$ cat src/rtl/echo_delay_ctrl_pkg.sv
// rtl/echo_delay_ctrl_pkg.sv - shared types and default widths for the echo/delay engine
//
// Purpose : FSM state encoding and default parameter values used by
//           echo_delay_ctrl and its mixing sub-module.
// Ports   : none (package).

package echo_delay_ctrl_pkg;

    localparam int DEF_ADDR_WIDTH = 10;
    localparam int DEF_DATA_WIDTH = 10;
    localparam int DEF_GAIN_WIDTH = 8;

    // One accepted sample walks IDLE -> RD -> MIX -> OUT -> IDLE.
    typedef enum logic [1:0] {
        ST_IDLE = 2'd0,
        ST_RD   = 2'd1,
        ST_MIX  = 2'd2,
        ST_OUT  = 2'd3
    } state_e;

endpackage

$ cat src/rtl/echo_delay_ctrl_sat_mix.sv
// rtl/echo_delay_ctrl_sat_mix.sv - combinational echo mixer: y = sat(x + (p*g) >>> GW)
//
// Purpose : scales the delayed sample by an unsigned Q0.GW gain and adds it
//           to the dry sample, clipping to the signed DW-bit range.
// Ports   : x_i  dry sample (signed DW)
//           p_i  delayed sample (signed DW)
//           g_i  gain (unsigned GW, value g/2**GW)
//           y_o  mixed, saturated sample (signed DW)

module echo_sat_mix
    import echo_delay_ctrl_pkg::*;
#(
    parameter int DW = DEF_DATA_WIDTH,
    parameter int GW = DEF_GAIN_WIDTH
) (
    input  logic signed [DW-1:0] x_i,
    input  logic signed [DW-1:0] p_i,
    input  logic        [GW-1:0] g_i,
    output logic signed [DW-1:0] y_o
);

    localparam int PW = DW + GW + 1;

    // Clip bounds expressed at full product width so the compare is exact.
    localparam logic signed [PW-1:0] SAT_MAX_W = {{(GW + 2){1'b0}}, {(DW - 1){1'b1}}};
    localparam logic signed [PW-1:0] SAT_MIN_W = {{(GW + 2){1'b1}}, {(DW - 1){1'b0}}};
    localparam logic        [DW-1:0] SAT_MAX   = {1'b0, {(DW - 1){1'b1}}};
    localparam logic        [DW-1:0] SAT_MIN   = {1'b1, {(DW - 1){1'b0}}};

    logic signed [PW-1:0] p_ext;
    logic signed [PW-1:0] g_ext;
    logic signed [PW-1:0] x_ext;
    logic signed [PW-1:0] prod;
    logic signed [PW-1:0] scaled;
    logic signed [PW-1:0] sum;

    always_comb begin
        p_ext  = {{(GW + 1){p_i[DW-1]}}, p_i};
        // Gain is unsigned: zero-extend so it multiplies as a positive value.
        g_ext  = {{(DW + 1){1'b0}}, g_i};
        x_ext  = {{(GW + 1){x_i[DW-1]}}, x_i};
        prod   = p_ext * g_ext;
        // Arithmetic shift floors toward -inf for negative echoes.
        scaled = prod >>> GW;
        // |scaled| < 2**(DW-1), so the sum cannot overflow at this width.
        sum    = x_ext + scaled;
        if (sum > SAT_MAX_W) begin
            y_o = SAT_MAX;
        end else if (sum < SAT_MIN_W) begin
            y_o = SAT_MIN;
        end else begin
            y_o = sum[DW-1:0];
        end
    end

endmodule

$ cat src/rtl/echo_delay_ctrl.sv
// rtl/echo_delay_ctrl.sv - circular-buffer echo/delay engine in front of a 1-cycle-latency DPRAM
//
// Purpose : accepts signed samples, stores them (or the mixed output when
//           FEEDBACK=1) in a circular buffer, reads back the sample cfg_delay
//           samples earlier and emits dry + gain*delayed.
// Ports   : clk, rst_n                      clock, async active-low reset
//           s_valid/s_ready/s_data          input sample stream
//           m_valid/m_ready/m_data          mixed output stream
//           cfg_delay, cfg_gain             per-sample delay and echo gain
//           ram_a_addr/ram_a_wr_data/ram_a_wr_en   DPRAM write port
//           ram_b_addr/ram_b_rd_data        DPRAM read port

module echo_delay_ctrl
    import echo_delay_ctrl_pkg::*;
#(
    parameter int ADDR_WIDTH = DEF_ADDR_WIDTH,
    parameter int DATA_WIDTH = DEF_DATA_WIDTH,
    parameter int GAIN_WIDTH = DEF_GAIN_WIDTH,
    parameter int FEEDBACK   = 0
) (
    input  logic                         clk,
    input  logic                         rst_n,
    input  logic                         s_valid,
    output logic                         s_ready,
    input  logic signed [DATA_WIDTH-1:0] s_data,
    output logic                         m_valid,
    input  logic                         m_ready,
    output logic signed [DATA_WIDTH-1:0] m_data,
    input  logic        [ADDR_WIDTH-1:0] cfg_delay,
    input  logic        [GAIN_WIDTH-1:0] cfg_gain,
    output logic        [ADDR_WIDTH-1:0] ram_a_addr,
    output logic        [DATA_WIDTH-1:0] ram_a_wr_data,
    output logic                         ram_a_wr_en,
    output logic        [ADDR_WIDTH-1:0] ram_b_addr,
    input  logic        [DATA_WIDTH-1:0] ram_b_rd_data
);

    state_e                       state_q;
    state_e                       state_d;
    logic                         init_q;
    logic        [ADDR_WIDTH-1:0] wr_ptr_q;
    logic        [ADDR_WIDTH-1:0] fill_cnt_q;
    logic signed [DATA_WIDTH-1:0] x_q;
    logic        [ADDR_WIDTH-1:0] d_q;
    logic        [GAIN_WIDTH-1:0] g_q;
    logic        [ADDR_WIDTH-1:0] rd_addr_q;
    logic signed [DATA_WIDTH-1:0] m_data_q;

    logic                         accept;
    logic                         use_delay;
    logic signed [DATA_WIDTH-1:0] p_term;
    logic signed [DATA_WIDTH-1:0] mix_y;

    assign accept = s_valid && s_ready;

    // Delayed term is only taken once the buffer holds at least d samples,
    // so stale RAM contents (power-up or pre-reset) never reach the output.
    assign use_delay = (d_q != '0) && (fill_cnt_q >= d_q);
    assign p_term    = use_delay ? $signed(ram_b_rd_data) : '0;

    echo_sat_mix #(
        .DW (DATA_WIDTH),
        .GW (GAIN_WIDTH)
    ) u_sat_mix (
        .x_i (x_q),
        .p_i (p_term),
        .g_i (g_q),
        .y_o (mix_y)
    );

    // State register
    always_ff @(posedge clk or negedge rst_n) begin
        if (!rst_n) begin
            state_q <= ST_IDLE;
        end else begin
            state_q <= state_d;
        end
    end

    // Next-state logic
    always_comb begin
        state_d = state_q;
        unique case (state_q)
            ST_IDLE: if (accept)  state_d = ST_RD;
            ST_RD:                state_d = ST_MIX;
            ST_MIX:               state_d = ST_OUT;
            ST_OUT:  if (m_ready) state_d = ST_IDLE;
            default:              state_d = ST_IDLE;
        endcase
    end

    // Output decode; init_q holds s_ready low until the first clock after reset.
    always_comb begin
        s_ready     = (state_q == ST_IDLE) && init_q;
        m_valid     = (state_q == ST_OUT);
        ram_a_wr_en = (state_q == ST_MIX);
    end

    // Datapath registers
    always_ff @(posedge clk or negedge rst_n) begin
        if (!rst_n) begin
            init_q     <= 1'b0;
            wr_ptr_q   <= '0;
            fill_cnt_q <= '0;
            x_q        <= '0;
            d_q        <= '0;
            g_q        <= '0;
            rd_addr_q  <= '0;
            m_data_q   <= '0;
        end else begin
            init_q <= 1'b1;
            if (accept) begin
                x_q       <= s_data;
                d_q       <= cfg_delay;
                g_q       <= cfg_gain;
                // Modular subtraction wraps naturally across the buffer end.
                rd_addr_q <= wr_ptr_q - cfg_delay;
            end
            if (state_q == ST_MIX) begin
                m_data_q <= mix_y;
                wr_ptr_q <= wr_ptr_q + ADDR_WIDTH'(1);
                if (fill_cnt_q != '1) begin
                    fill_cnt_q <= fill_cnt_q + ADDR_WIDTH'(1);
                end
            end
        end
    end

    assign m_data        = m_data_q;
    assign ram_a_addr    = wr_ptr_q;
    assign ram_a_wr_data = (FEEDBACK != 0) ? mix_y : x_q;
    assign ram_b_addr    = rd_addr_q;

endmodule
$ cat config.mk
export PLATFORM = ihp-sg13g2
export DESIGN_NAME = echo_delay_ctrl
export DESIGN_NICKNAME = d
export VERILOG_FILES = /design/src/rtl/echo_delay_ctrl_pkg.sv /design/src/rtl/echo_delay_ctrl_sat_mix.sv /design/src/rtl/echo_delay_ctrl.sv
export SDC_FILE = /design/constraint.sdc
export NUM_CORES = 1
export LEC_CHECK = 0
export BUFFER_PORTS_ARGS = -buffer_cell sg13g2_buf_2
export CAP_MARGIN = 10
export CORE_MARGIN = 30
export CORE_UTILIZATION = 55
export CTS_CLUSTER_DIAMETER = 50
export DETAILED_ROUTE_END_ITERATION = 7
export GPL_TIMING_DRIVEN = 0
export PLACE_DENSITY = 0.75
export SYNTH_ARGS = -nofsm -noshare
export SYNTH_HDL_FRONTEND = slang
export SYNTH_SLANG_ARGS = --single-unit
$ cat constraint.sdc
create_clock -name clk -period 6.8 [get_ports clk]
set_clock_uncertainty 0.1 [all_clocks]
set_input_delay 1.36 -clock clk [delete_from_list [all_inputs] [get_ports clk]]
set_output_delay 1.36 -clock clk [all_outputs]
set_load 0.02 [all_outputs]
==> results_dict.tcl, run 1 <==
set metrics [dict create \
    detail_route.wl_per_cell_um 24.1 \
    violations "max-fanout violations" \
    finalWirelength_mm 29.5 \
    power_frac_comb_pct 60.2 \
    synth.net_count 1105 \
    ys_seq_area_share_pct 24.9 \
    antenna_violating_nets_post_route 0 \
    muxShareOfSynthArea_pct 4.81 \
    ys.flop_type "dfrbpq_1" \
    crit_path_top_delay_cell "nor4_1" \
    cell_int_power_mw 2.11 \
    syn_to_final_growth_pct 13.7 \
    worstSetupPathType "input port to flop" \
    layout_cell_share_with_drive_strength_beyond_1_pct 13.7 \
    worst_path_most_repeated_cell "o21ai_1" \
    final_max_slew_viol_count 0 \
    syn_std_cell_area_sq_mm 0.0140 \
    grt_util_all_layers_pct 8.16 \
    pin_count 85 \
    maxCapViolCount 0 \
    clock_tree.root_cell "buf_8" \
    vdd_ir_drop_max_mv 3.88 \
    switching_share_pct 40.7 \
    syn_avg_cell_area_sq_um 13.1 \
    gr-total-overflow 0 \
    grt_antenna_before_repair 0 \
    first_global_vias 7335 \
    drc 0 \
    power_density_mw_per_mm2 224 \
    fin_util_pct 62.9 \
    critPathMaxStageDelay_ps 310 \
    yosysUniqueCellTypes 38 \
    vias 7472 \
    totalPowerFinal_mw 3.56 \
    gpl.final_weighted_congestion 0.544 \
    slew_headroom_pct 86.8 \
    number_of_placement_rows 42 \
    yosys.area_share.simple_pct 26.5 \
    final_setup_vio_count 0 \
    via_per_inst 6.11 \
    post-cts-setup-buffers 0 \
    num-nets-final 1258 \
    chipWidth_um 219 \
    core_region_area_sq_mm 0.0252 \
    worst_path_dominant_cell_family "compound AO/OA/AOI/OAI gates" \
    power_frac_seq_pct 25.7 \
    max_slew.worst_pin.slew_ps 332 \
    post_synth_inst_count 1063 \
    yosys_warnings 1 \
    p_leak_nw 673 \
    timing.final.crit_share_pct 77.5 \
    timing.critical_path.from_type "input port" \
    antenna_diode_count 0 \
    clkLatencyLatePin_ps 300 \
    commonest_non_fill_non_tap_cells_in_the_layout "nand2_1, xnor2_1, o21ai_1" \
    hold_path.class "flop to flop" \
    htreeDepth 4 \
    rsz0062_at_grt "no" \
    cp.buffers_inverters 7 \
    clkPwrFrac_pct 14.1 \
    die_area_sq_mm 0.0481 \
    dp_hpwl_mm 24.5 \
    endpoint_kind "flop" \
    timing.setup.tns_ps 0 \
    cts.hold.buffers_added 0 \
    fanout_violations 1 \
    synth_compound_gate_area_share_pct 17.4 \
    holdWs_ps 186 \
    well_tap_count 0 \
    grt_max_degree 17 \
    die_height_um 219 \
    synth_comb_area_leader "simple AND/OR/NAND/NOR gates" \
    clock_transition_at_the_register_clock_pins_on_the_worst_setup_and_hold_paths_after_cts_ps 30 \
    yosys_register_bits 71 \
    drt_pass1_iterations 4 \
    cp.required_ps 6880 \
    p_switching_mw 1.45 \
    status "finished, violations left" \
    crit_fanout 8 \
    cts-buffers-inserted 17 \
    final_cell_area_sq_mm 0.0159 \
    timing_hold_violations_final 0 \
    first_pass_grt_wire_length_mm 46.2 \
    buffer_ports.inserted 78 \
    fmax_ghz 0.190 \
    cts-root-to-sink-buffers 2 \
    clock_tree_from_tritoncts "built" \
    postPlaceCellArea_sq_mm 0.0151 \
    clock_sinks 71 \
    cts_resized 0 \
    drtIter0Drc 424 \
    worst_ep_arrival_time_ps 5350 \
    period_needed_ps 5270 \
    xor_xnor_portion_of_the_synthesized_cell_area_pct 17.3 \
    effective_utilization_at_floorplan_pct 55.3 \
    layout_commonest_cell "nand2_1" \
]
[power groups by stage]
stage	Clock [mW]	Sequential [mW]	Combinational [mW]
5_1_grt	0.527	0.933	2.37
2_1_floorplan	0	0.948	1.63
3_3_place_gp	0	0.915	2.05
6_report	0.502	0.914	2.15
3_5_place_dp	0	0.920	2.13
4_1_cts	0.508	0.916	2.14
[stage by stage]
step	cells	worst slack, ps
6_report	1223	1530
5_1_grt	1223	1250
4_1_cts	1223	1590
3_5_place_dp	1197	1250
3_3_place_gp	1141	1740
2_1_floorplan	1063	2330
[registers in the layout, summed over array words and instances (netlist names), 2 cells and up]
register,flops
ram_b_addr,10
ram_a_wr_data,10
d_q,10
ram_a_addr,10
fill_cnt_q,10
state_q,2
g_q,8
m_data,10
[routing by layer]
metal | GRT usage, % | wire (um) | vias up
Metal3 | 13.0 | 12900 | 198
Metal2 | 20.1 | 15400 | 3324
Metal5 | 0 | 0 | -
Metal1 | - | - | 3950
Metal4 | 0.263 | 1220 | 0
[kinds of logic (layout without fill, tap and decap cells)]
| group | after synthesis | count (layout) |
|---|---|---|
| multiplexers | 37 | 37 |
| buffers and inverters | 118 | 278 |
| flip-flops | 71 | 71 |
| other | 1 | 1 |
| AO/OA/AOI/OAI | 241 | 241 |
| XOR/XNOR | 166 | 166 |
| AND/OR/NAND/NOR | 429 | 429 |
[cell usage after synthesis (all sizes together), types with 30 or more instances]
master | count | area share (%)
nand2 | 162 | 8.7
xnor2 | 115 | 12
o21ai | 110 | 7.2
buf | 75 | 7.3
dfrbpq | 71 | 25
a21oi | 67 | 4.6
nor2 | 57 | 3.0
xor2 | 51 | 5.3
inv | 43 | 1.7
and2 | 42 | 2.7
mux2 | 37 | 4.8
nand2b | 33 | 2.1
nand3 | 30 | 2.0
[layout make-up]
class / instances / area (sq um)
fillers: 1405 / 9360
multi-input cells: 873 / 9210
plain buffers: 75 / 1020
flip-flops and latches: 71 / 3480
inverters: 43 / 234
clock inverters: 9 / 49.0
clock buffers: 17 / 749
tie cells: 1 / 7.26
repair buffers: 134 / 1110
[path summary, 6_finish.rpt]
path | from | endpoint | slack [ps] | cells past startpoint
max | ram_b_rd_data[2] | m_data[9]$_DFFE_PN0P_ | 1530 | 29
min | ram_b_addr[3]$_DFFE_PN0P_ | ram_b_addr[3]$_DFFE_PN0P_ | 190 | 2
max reg2reg | g_q[2]$_DFFE_PN0P_ | m_data[9]$_DFFE_PN0P_ | 2250 | 32
min reg2reg | ram_b_addr[3]$_DFFE_PN0P_ | ram_b_addr[3]$_DFFE_PN0P_ | 190 | 2
max in group asynchronous | rst_n | d_q[4]$_DFFE_PN0P_ | 4400 | 5
min in group asynchronous | rst_n | ram_a_wr_data[8]$_DFFE_PN0P_ | 1350 | 2
[worst min-delay path, delay by kind of cell (launching register included)]
family / cells / cell delay [ps]
AND/OR/NAND/NOR: 1 / 30
AO/OA/AOI/OAI: 1 / 40
flip-flops: 1 / 170
(Power assumes the default switching activity.)
==> inputs of run 2 (changes only) <==
--- a/config.mk
+++ b/config.mk
@@ -5,6 +5,7 @@
 export SDC_FILE = /design/constraint.sdc
 export NUM_CORES = 1
 export LEC_CHECK = 0
+export ABC_AREA = 1
 export BUFFER_PORTS_ARGS = -buffer_cell sg13g2_buf_2
 export CAP_MARGIN = 10
 export CORE_MARGIN = 30
@@ -12,7 +13,7 @@
 export CTS_CLUSTER_DIAMETER = 50
 export DETAILED_ROUTE_END_ITERATION = 7
 export GPL_TIMING_DRIVEN = 0
-export PLACE_DENSITY = 0.75
+export PLACE_DENSITY = 0.76
 export SYNTH_ARGS = -nofsm -noshare
 export SYNTH_HDL_FRONTEND = slang
 export SYNTH_SLANG_ARGS = --single-unit
==> constraint.sdc (replaced) <==
create_clock -name clk -period 5.3 [get_ports clk]
set_clock_uncertainty 0.1 [all_clocks]
set_input_delay 1.06 -clock clk [delete_from_list [all_inputs] [get_ports clk]]
set_output_delay 1.06 -clock clk [all_outputs]
set_load 0.02 [all_outputs]
==> run 2 against run 1 <==
The run still ends with max-fanout violations unresolved. Combinational power decreased by 50%. Total power decreased by 19%. Sequential power increased by 26%. Critical path depth increased by 17. Clock-buffer cell count unchanged. Register-to-register slack got worse by 1500 ps. Core utilization increased by 1.4 points. Sequential share of layout area increased by 2.5 points. Die area decreased by 7.8%. Synthesized cell count decreased by 2.6%. Critical path type is now flop to flop. Largest power group is now sequential cells. Highest routed layer is now Metal5.
==> results_dict.tcl, run 2 <==
set metrics [dict create \
    status "finished, violations left" \
    violations "max-fanout violations" \
    postPlaceCellArea_sq_mm 0.0134 \
    fillCellCount 1211 \
    cts.hold.buffers_added 0 \
    fmax_ghz 0.222 \
    drtIter0Drc 351 \
    cts-root-to-sink-buffers 2 \
    finalWirelength_mm 26.5 \
    clock_sinks 71 \
    final_cell_area_sq_mm 0.0142 \
    dr_wl_metal3_mm 11.7 \
    worst_ep_arrival_time_ps 4570 \
    netlist_top_cells_area "dfrbpq_1, nand2_1, xnor2_1, nor2_1, nand3_1" \
    timing.setup.tns_ps 0 \
    crit_fanout 8 \
    htreeDepth 4 \
    worst_path_most_repeated_cell "nand2_2" \
    gpl.final_weighted_congestion 0.523 \
    clkLatencyLatePin_ps 300 \
    dp_cells 1149 \
    multi_input_area_sq_mm 0.00807 \
    cts_resized 0 \
    num-nets-final 1210 \
    effective_utilization_at_floorplan_pct 56.3 \
    commonest_non_fill_non_tap_cells_in_the_layout "nand2_1, nor2_1, inv_1" \
    drc 0 \
    period_needed_ps 4510 \
    first_pass_grt_wire_length_mm 41.9 \
    chipWidth_um 211 \
    first_global_vias 6798 \
    totalPowerFinal_mw 2.88 \
    die_area_sq_mm 0.0443 \
    timing.final.crit_share_pct 85.1 \
    rsz0062_at_grt "no" \
    syn_to_final_growth_pct 14.3 \
    max_slew.worst_pin.slew_ps 344 \
    endpoint_kind "flop" \
    core_region_area_sq_mm 0.0221 \
    yosys_register_bits 71 \
    layout_cell_share_with_drive_strength_beyond_1_pct 16.2 \
    sequential_cell_area_sq_mm 0.00348 \
    hold_path.class "flop to flop" \
    cts-buffers-inserted 17 \
    wl_metal4_um 848 \
    pre_cts_slack_ps 672 \
    layout_commonest_cell "nand2_1" \
    grt_max_degree 17 \
    timing.critical_path.from_type "flop" \
    critPathMaxStageDelay_ps 220 \
    final_max_slew_viol_count 0 \
    antenna_diode_count 0 \
    synth.net_count 1077 \
    post-cts-setup-buffers 0 \
    well_tap_count 0 \
    vdd_ir_drop_max_mv 5.86 \
    synth_top_cell_area_share_pct 27.9 \
    layoutNonFillerInstCount 1175 \
    yosysUniqueCellTypes 33 \
    antenna_violating_nets_post_route 0 \
    grt_antenna_before_repair 0 \
    dp_hpwl_mm 22.0 \
    via_per_inst 5.65 \
    syn_std_cell_area_sq_mm 0.0125 \
    worstSetupPathType "flop to flop" \
    crit_path_top_delay_cell "dfrbpq_1" \
    clock_tree.root_cell "buf_8" \
    post_synth_inst_count 1035 \
    fanout_violations 1 \
    clock_tree_from_tritoncts "built" \
    buffer_ports.inserted 84 \
    p_leak_nw 570 \
    synth.largest_area_cell "dfrbpq_1" \
    detail_route.wl_per_cell_um 22.6 \
    wl_metal2_mm 13.9 \
    power_density_mw_per_mm2 202 \
    number_of_placement_rows 39 \
    pin_count 85 \
    syn_avg_cell_area_sq_um 12.0 \
    synthMostInstantiatedCell "nand2_1" \
    die_height_um 211 \
    final_setup_vio_count 0 \
    grt_util_all_layers_pct 7.96 \
    timing_hold_violations_final 0 \
    drt_pass1_iterations 4 \
    fin_util_pct 64.3 \
    vias 6642 \
    post_synth_most_frequent_cells "nand2_1, nor2_1, inv_1" \
    slew_headroom_pct 86.3 \
    ys.flop_type "dfrbpq_1" \
    gr-total-overflow 0 \
    cp.required_ps 5360 \
    clock_transition_at_the_register_clock_pins_on_the_worst_setup_and_hold_paths_after_cts_ps 30 \
    maxCapViolCount 0 \
    worst_slack_ps 787 \
    ys_seq_area_share_pct 27.9 \
    holdWs_ps 198 \
    yosys_warnings 1 \
]
[run 2: cell count changes after synthesis, moves of 31 or more]
cell	delta
nor2_1	+69
nand2_1	+46
nand3_1	+47
inv_1	+55
o21ai_1	-81
nand2_2	+31
[run 2: final cells by class]
| type | instances | area share (%) |
|---|---|---|
| plain buffers | 33 | 2.17 |
| clock buffers | 17 | 5.26 |
| clock inverters | 9 | 0.344 |
| inverters | 106 | 4.23 |
| multi-input cells | 824 | 56.6 |
| flip-flops and latches | 71 | 24.4 |
| tie cells | 1 | 0.0510 |
| repair buffers | 114 | 6.88 |
[run 2: where the power goes]
part	total, mW	switching, mW	internal [mW]
clock network	0.653	0.196	0.456
logic	1.07	0.656	0.418
registers	1.15	0.113	1.04
[run 2: logic make-up (layout without fill, tap and decap cells)]
group           count (synthesis)  in the layout  share of synthesized area (%)
other cells                     1              1                         0.0582
compound gates                130            130                           10.6
mux                            11             11                           1.60
buf+inv                       139            279                           7.31
flops                          71             71                           27.9
simple gates                  538            538                           35.7
xor+xnor                      145            145                           16.9
[run 2: worst paths after layout]
check	start	endpoint	slack, ps	cells after the start
hold reg to reg	fill_cnt_q[0]$_DFFE_PN0P_	fill_cnt_q[0]$_DFFE_PN0P_	200	1
max in group asynchronous	rst_n	d_q[1]$_DFFE_PN0P_	3420	4
min in group asynchronous	rst_n	ram_b_addr[4]$_DFFE_PN0P_	1060	2
setup / recovery	d_q[2]$_DFFE_PN0P_	m_data[8]$_DFFE_PN0P_	790	46
setup reg to reg	d_q[2]$_DFFE_PN0P_	m_data[8]$_DFFE_PN0P_	790	46
hold / removal	fill_cnt_q[0]$_DFFE_PN0P_	fill_cnt_q[0]$_DFFE_PN0P_	200	1
[run 2: worst max-delay path: cells and delay by family (launching register included)]
family / cells / cell delay, ps
AO/OA/AOI/OAI: 6 / 790
XOR/XNOR: 4 / 600
buffers and inverters: 6 / 690
flip-flops: 1 / 220
AND/OR/NAND/NOR: 30 / 1950
[run 2: routing by layer]
| layer | global-route usage [%] | share of wire [%] | vias to the layer above |
|---|---|---|---|
| Metal5 | 0 | 0.11 | - |
| Metal4 | 0 | 3.2 | 6 |
| Metal3 | 12.9 | 44 | 128 |
| Metal2 | 19.6 | 52 | 2909 |
| Metal1 | - | - | 3599 |
==> inputs of run 3 (changes only) <==
==> constraint.sdc (replaced) <==
create_clock -name clk -period 4.35 [get_ports clk]
set_clock_uncertainty 0.1 [all_clocks]
set_input_delay 0.87 -clock clk [delete_from_list [all_inputs] [get_ports clk]]
set_output_delay 0.87 -clock clk [all_outputs]
set_load 0.02 [all_outputs]
==> run 3 against run 2 <==
The flow still finishes with violations (max-fanout violations). Total power is 25% higher. Worst hold slack worse by 14 ps. Worst setup slack got worse by 630 ps. Critical path type unchanged.
==> results_dict.tcl, run 3 (synthesis results as in run 2) <==
set metrics [dict create \
    clock_transition_at_the_register_clock_pins_on_the_worst_setup_and_hold_paths_after_cts_ps 30 \
    worstReg2RegStart "d_q[2]$_DFFE_PN0P_" \
    slew_headroom_pct 87.1 \
    reg2reg_slack_ps 160 \
    clkLatencyLatePin_ps 300 \
    endpoint_kind "flop" \
    vdd_ir_drop_max_mv 8.23 \
    worstRegToRegCells 41 \
    chipWidth_um 211 \
    effective_utilization_at_floorplan_pct 56.3 \
    hold_path.class "flop to flop" \
    clock_sinks 71 \
    drc 0 \
    syn_to_final_growth_pct 18.4 \
    timing_hold_violations_final 0 \
    switching_share_pct 33.5 \
    grt_max_degree 17 \
    clock_tree.root_cell "buf_8" \
    multi_input_area_sq_mm 0.00813 \
    fillCellCount 1181 \
    worst_ep_arrival_time_ps 4270 \
    detail_route.wl_per_cell_um 22.4 \
    dp_hpwl_mm 22.0 \
    worst_hold_path.endpoint "fill_cnt_q[0]$_DFFE_PN0P_" \
    worst_path_most_repeated_cell "nand2_2" \
    p_switching_mw 1.20 \
    drtIter0Drc 441 \
    p_leak_nw 548 \
    final_setup_vio_count 0 \
    timing.critical_path.from_type "flop" \
    timing.final.crit_share_pct 96.4 \
    drt_pass1_iterations 4 \
    power_frac_seq_pct 39.3 \
    status "finished, violations left" \
    vias 6811 \
    maxCapViolCount 0 \
    timing.setup.tns_ps 0 \
    antenna_violating_nets_post_route 0 \
    violations "max-fanout violations" \
    layout_commonest_cell "nand2_1" \
    cts-root-to-sink-buffers 2 \
    clock_tree_from_tritoncts "built" \
    worst_r2r_endpoint "m_data[0]$_DFFE_PN0P_" \
    die_height_um 211 \
    power_density_mw_per_mm2 244 \
    crit_path_top_delay_cell "dfrbpq_2" \
    gr-total-overflow 0 \
    period_needed_ps 4190 \
    grt_util_all_layers_pct 8.00 \
    dp_cells 1149 \
    core_region_area_sq_mm 0.0221 \
    rsz0062_at_grt "yes" \
    cp.required_ps 4430 \
    number_of_placement_rows 39 \
    crit_fanout 8 \
    layoutNonFillerInstCount 1215 \
    timing.hold.worst_path_depth 1 \
    num-nets-final 1250 \
    finalWirelength_mm 27.2 \
    worstSetupPathType "flop to flop" \
    postPlaceCellArea_sq_mm 0.0134 \
    sequential_cell_area_sq_mm 0.00349 \
    antenna_diode_count 0 \
    first_pass_grt_wire_length_mm 42.1 \
    cts.hold.buffers_added 0 \
    first_global_vias 6829 \
    critPathMaxStageDelay_ps 200 \
    buffer_ports.inserted 84 \
    cell_int_power_mw 2.39 \
    htreeDepth 4 \
    final_max_slew_viol_count 0 \
    max_slew.worst_pin.slew_ps 324 \
    cts-buffers-inserted 17 \
    fmax_ghz 0.238 \
    commonest_non_fill_non_tap_cells_in_the_layout "nand2_1, nor2_1, inv_1" \
    die_area_sq_mm 0.0443 \
    pin_count 85 \
    final_cell_area_sq_mm 0.0147 \
    gpl.final_weighted_congestion 0.523 \
    via_per_inst 5.61 \
    power_frac_comb_pct 38.6 \
    worstHoldStart "fill_cnt_q[0]$_DFFE_PN0P_" \
    layout_cell_share_with_drive_strength_beyond_1_pct 18.4 \
    fanout_violations 1 \
    grt_antenna_before_repair 0 \
    well_tap_count 0 \
    clkPwrFrac_pct 22.2 \
]
==> run 3: changes by cell type in the layout (fill, tap and decap cells not counted) <==
cell / change
inv_2: -1
buf_1: +32
dfrbpq_1: -8
inv_4: +1
nor2_2: +1
a21oi_2: +1
buf_8: +1
a21oi_1: -1
dfrbpq_2: +8
nor2_1: -1
nand2_1: -15
buf_2: +4
buf_16: +3
nand2_2: +15
==> run 3: final cells by class <==
type	instances	area share [%]
repair buffers	154	9.34
clock buffers	17	5.08
inverters	106	4.11
tie cells	1	0.0492
multi-input cells	824	55.1
plain buffers	33	2.30
flip-flops and latches	71	23.7
clock inverters	9	0.332
==> run 3: how the worst max path moves through the flow <==
stage	to	slack, ps	startpoint	depth (start not counted)
after global routing	m_data[0]$_DFFE_PN0P_	-220	fill_cnt_q[2]$_DFFE_PN0P_	48
after floorplan	m_data[0]$_DFFE_PN0P_	670	ram_b_rd_data[1]	33
after global placement	m_data[2]$_DFFE_PN0P_	200	ram_b_rd_data[3]	32
after detailed placement	m_data[8]$_DFFE_PN0P_	-140	fill_cnt_q[3]$_DFFE_PN0P_	47
after CTS	m_data[8]$_DFFE_PN0P_	10	fill_cnt_q[3]$_DFFE_PN0P_	48
final	m_data[0]$_DFFE_PN0P_	160	d_q[2]$_DFFE_PN0P_	41
==> run 3: stage by stage <==
step | hold slack [ps] | power (mW) | setup WS (ps) | utilization, %
after floorplan | 171 | 2.29 | 674 | -
after CTS | 203 | 3.55 | 13.5 | 64.6
final | 184 | 3.60 | 157 | 66.6
after detailed placement | 195 | 2.72 | -138 | 60.7
after global placement | 192 | 2.65 | 195 | 59.7
after global routing | 199 | 3.80 | -222 | 66.6
==> run 3: per-layer routing <==
layer   global-route usage (%)  up-vias  wire (um)
Metal3                    13.0      158      11800
Metal2                    19.7     2977      14300
Metal1                       -     3676          -
Metal5                       0        -          0
Metal4                  0.0195        0       1080
==> run 3: worst max-delay path: cells and delay by family, from the launching register on <==
| family | cells | cell delay, ps |
|---|---|---|
| compound gates | 2 | 230 |
| flops | 1 | 200 |
| xor+xnor | 11 | 1690 |
| simple gates | 21 | 1240 |
| buf+inv | 7 | 580 |
==> run 3: timing repair <==
action | CTS | global route
setup buffers | 6 | 34
gates resized for setup | 6 | 35
pin swaps | 8 | 50
hold endpoints to repair | 0 | 0
setup endpoints to repair | 8 | 10
==> run 3: power by group through the flow <==
stage               Clock [mW]  Combinational (mW)  Sequential (mW)
finish                   0.797                1.39             1.41
global route             0.834                1.53             1.44
CTS                      0.805                1.33             1.41
detailed placement           0                1.30             1.41
global placement             0                1.24             1.41
floorplan                    0               0.821             1.47
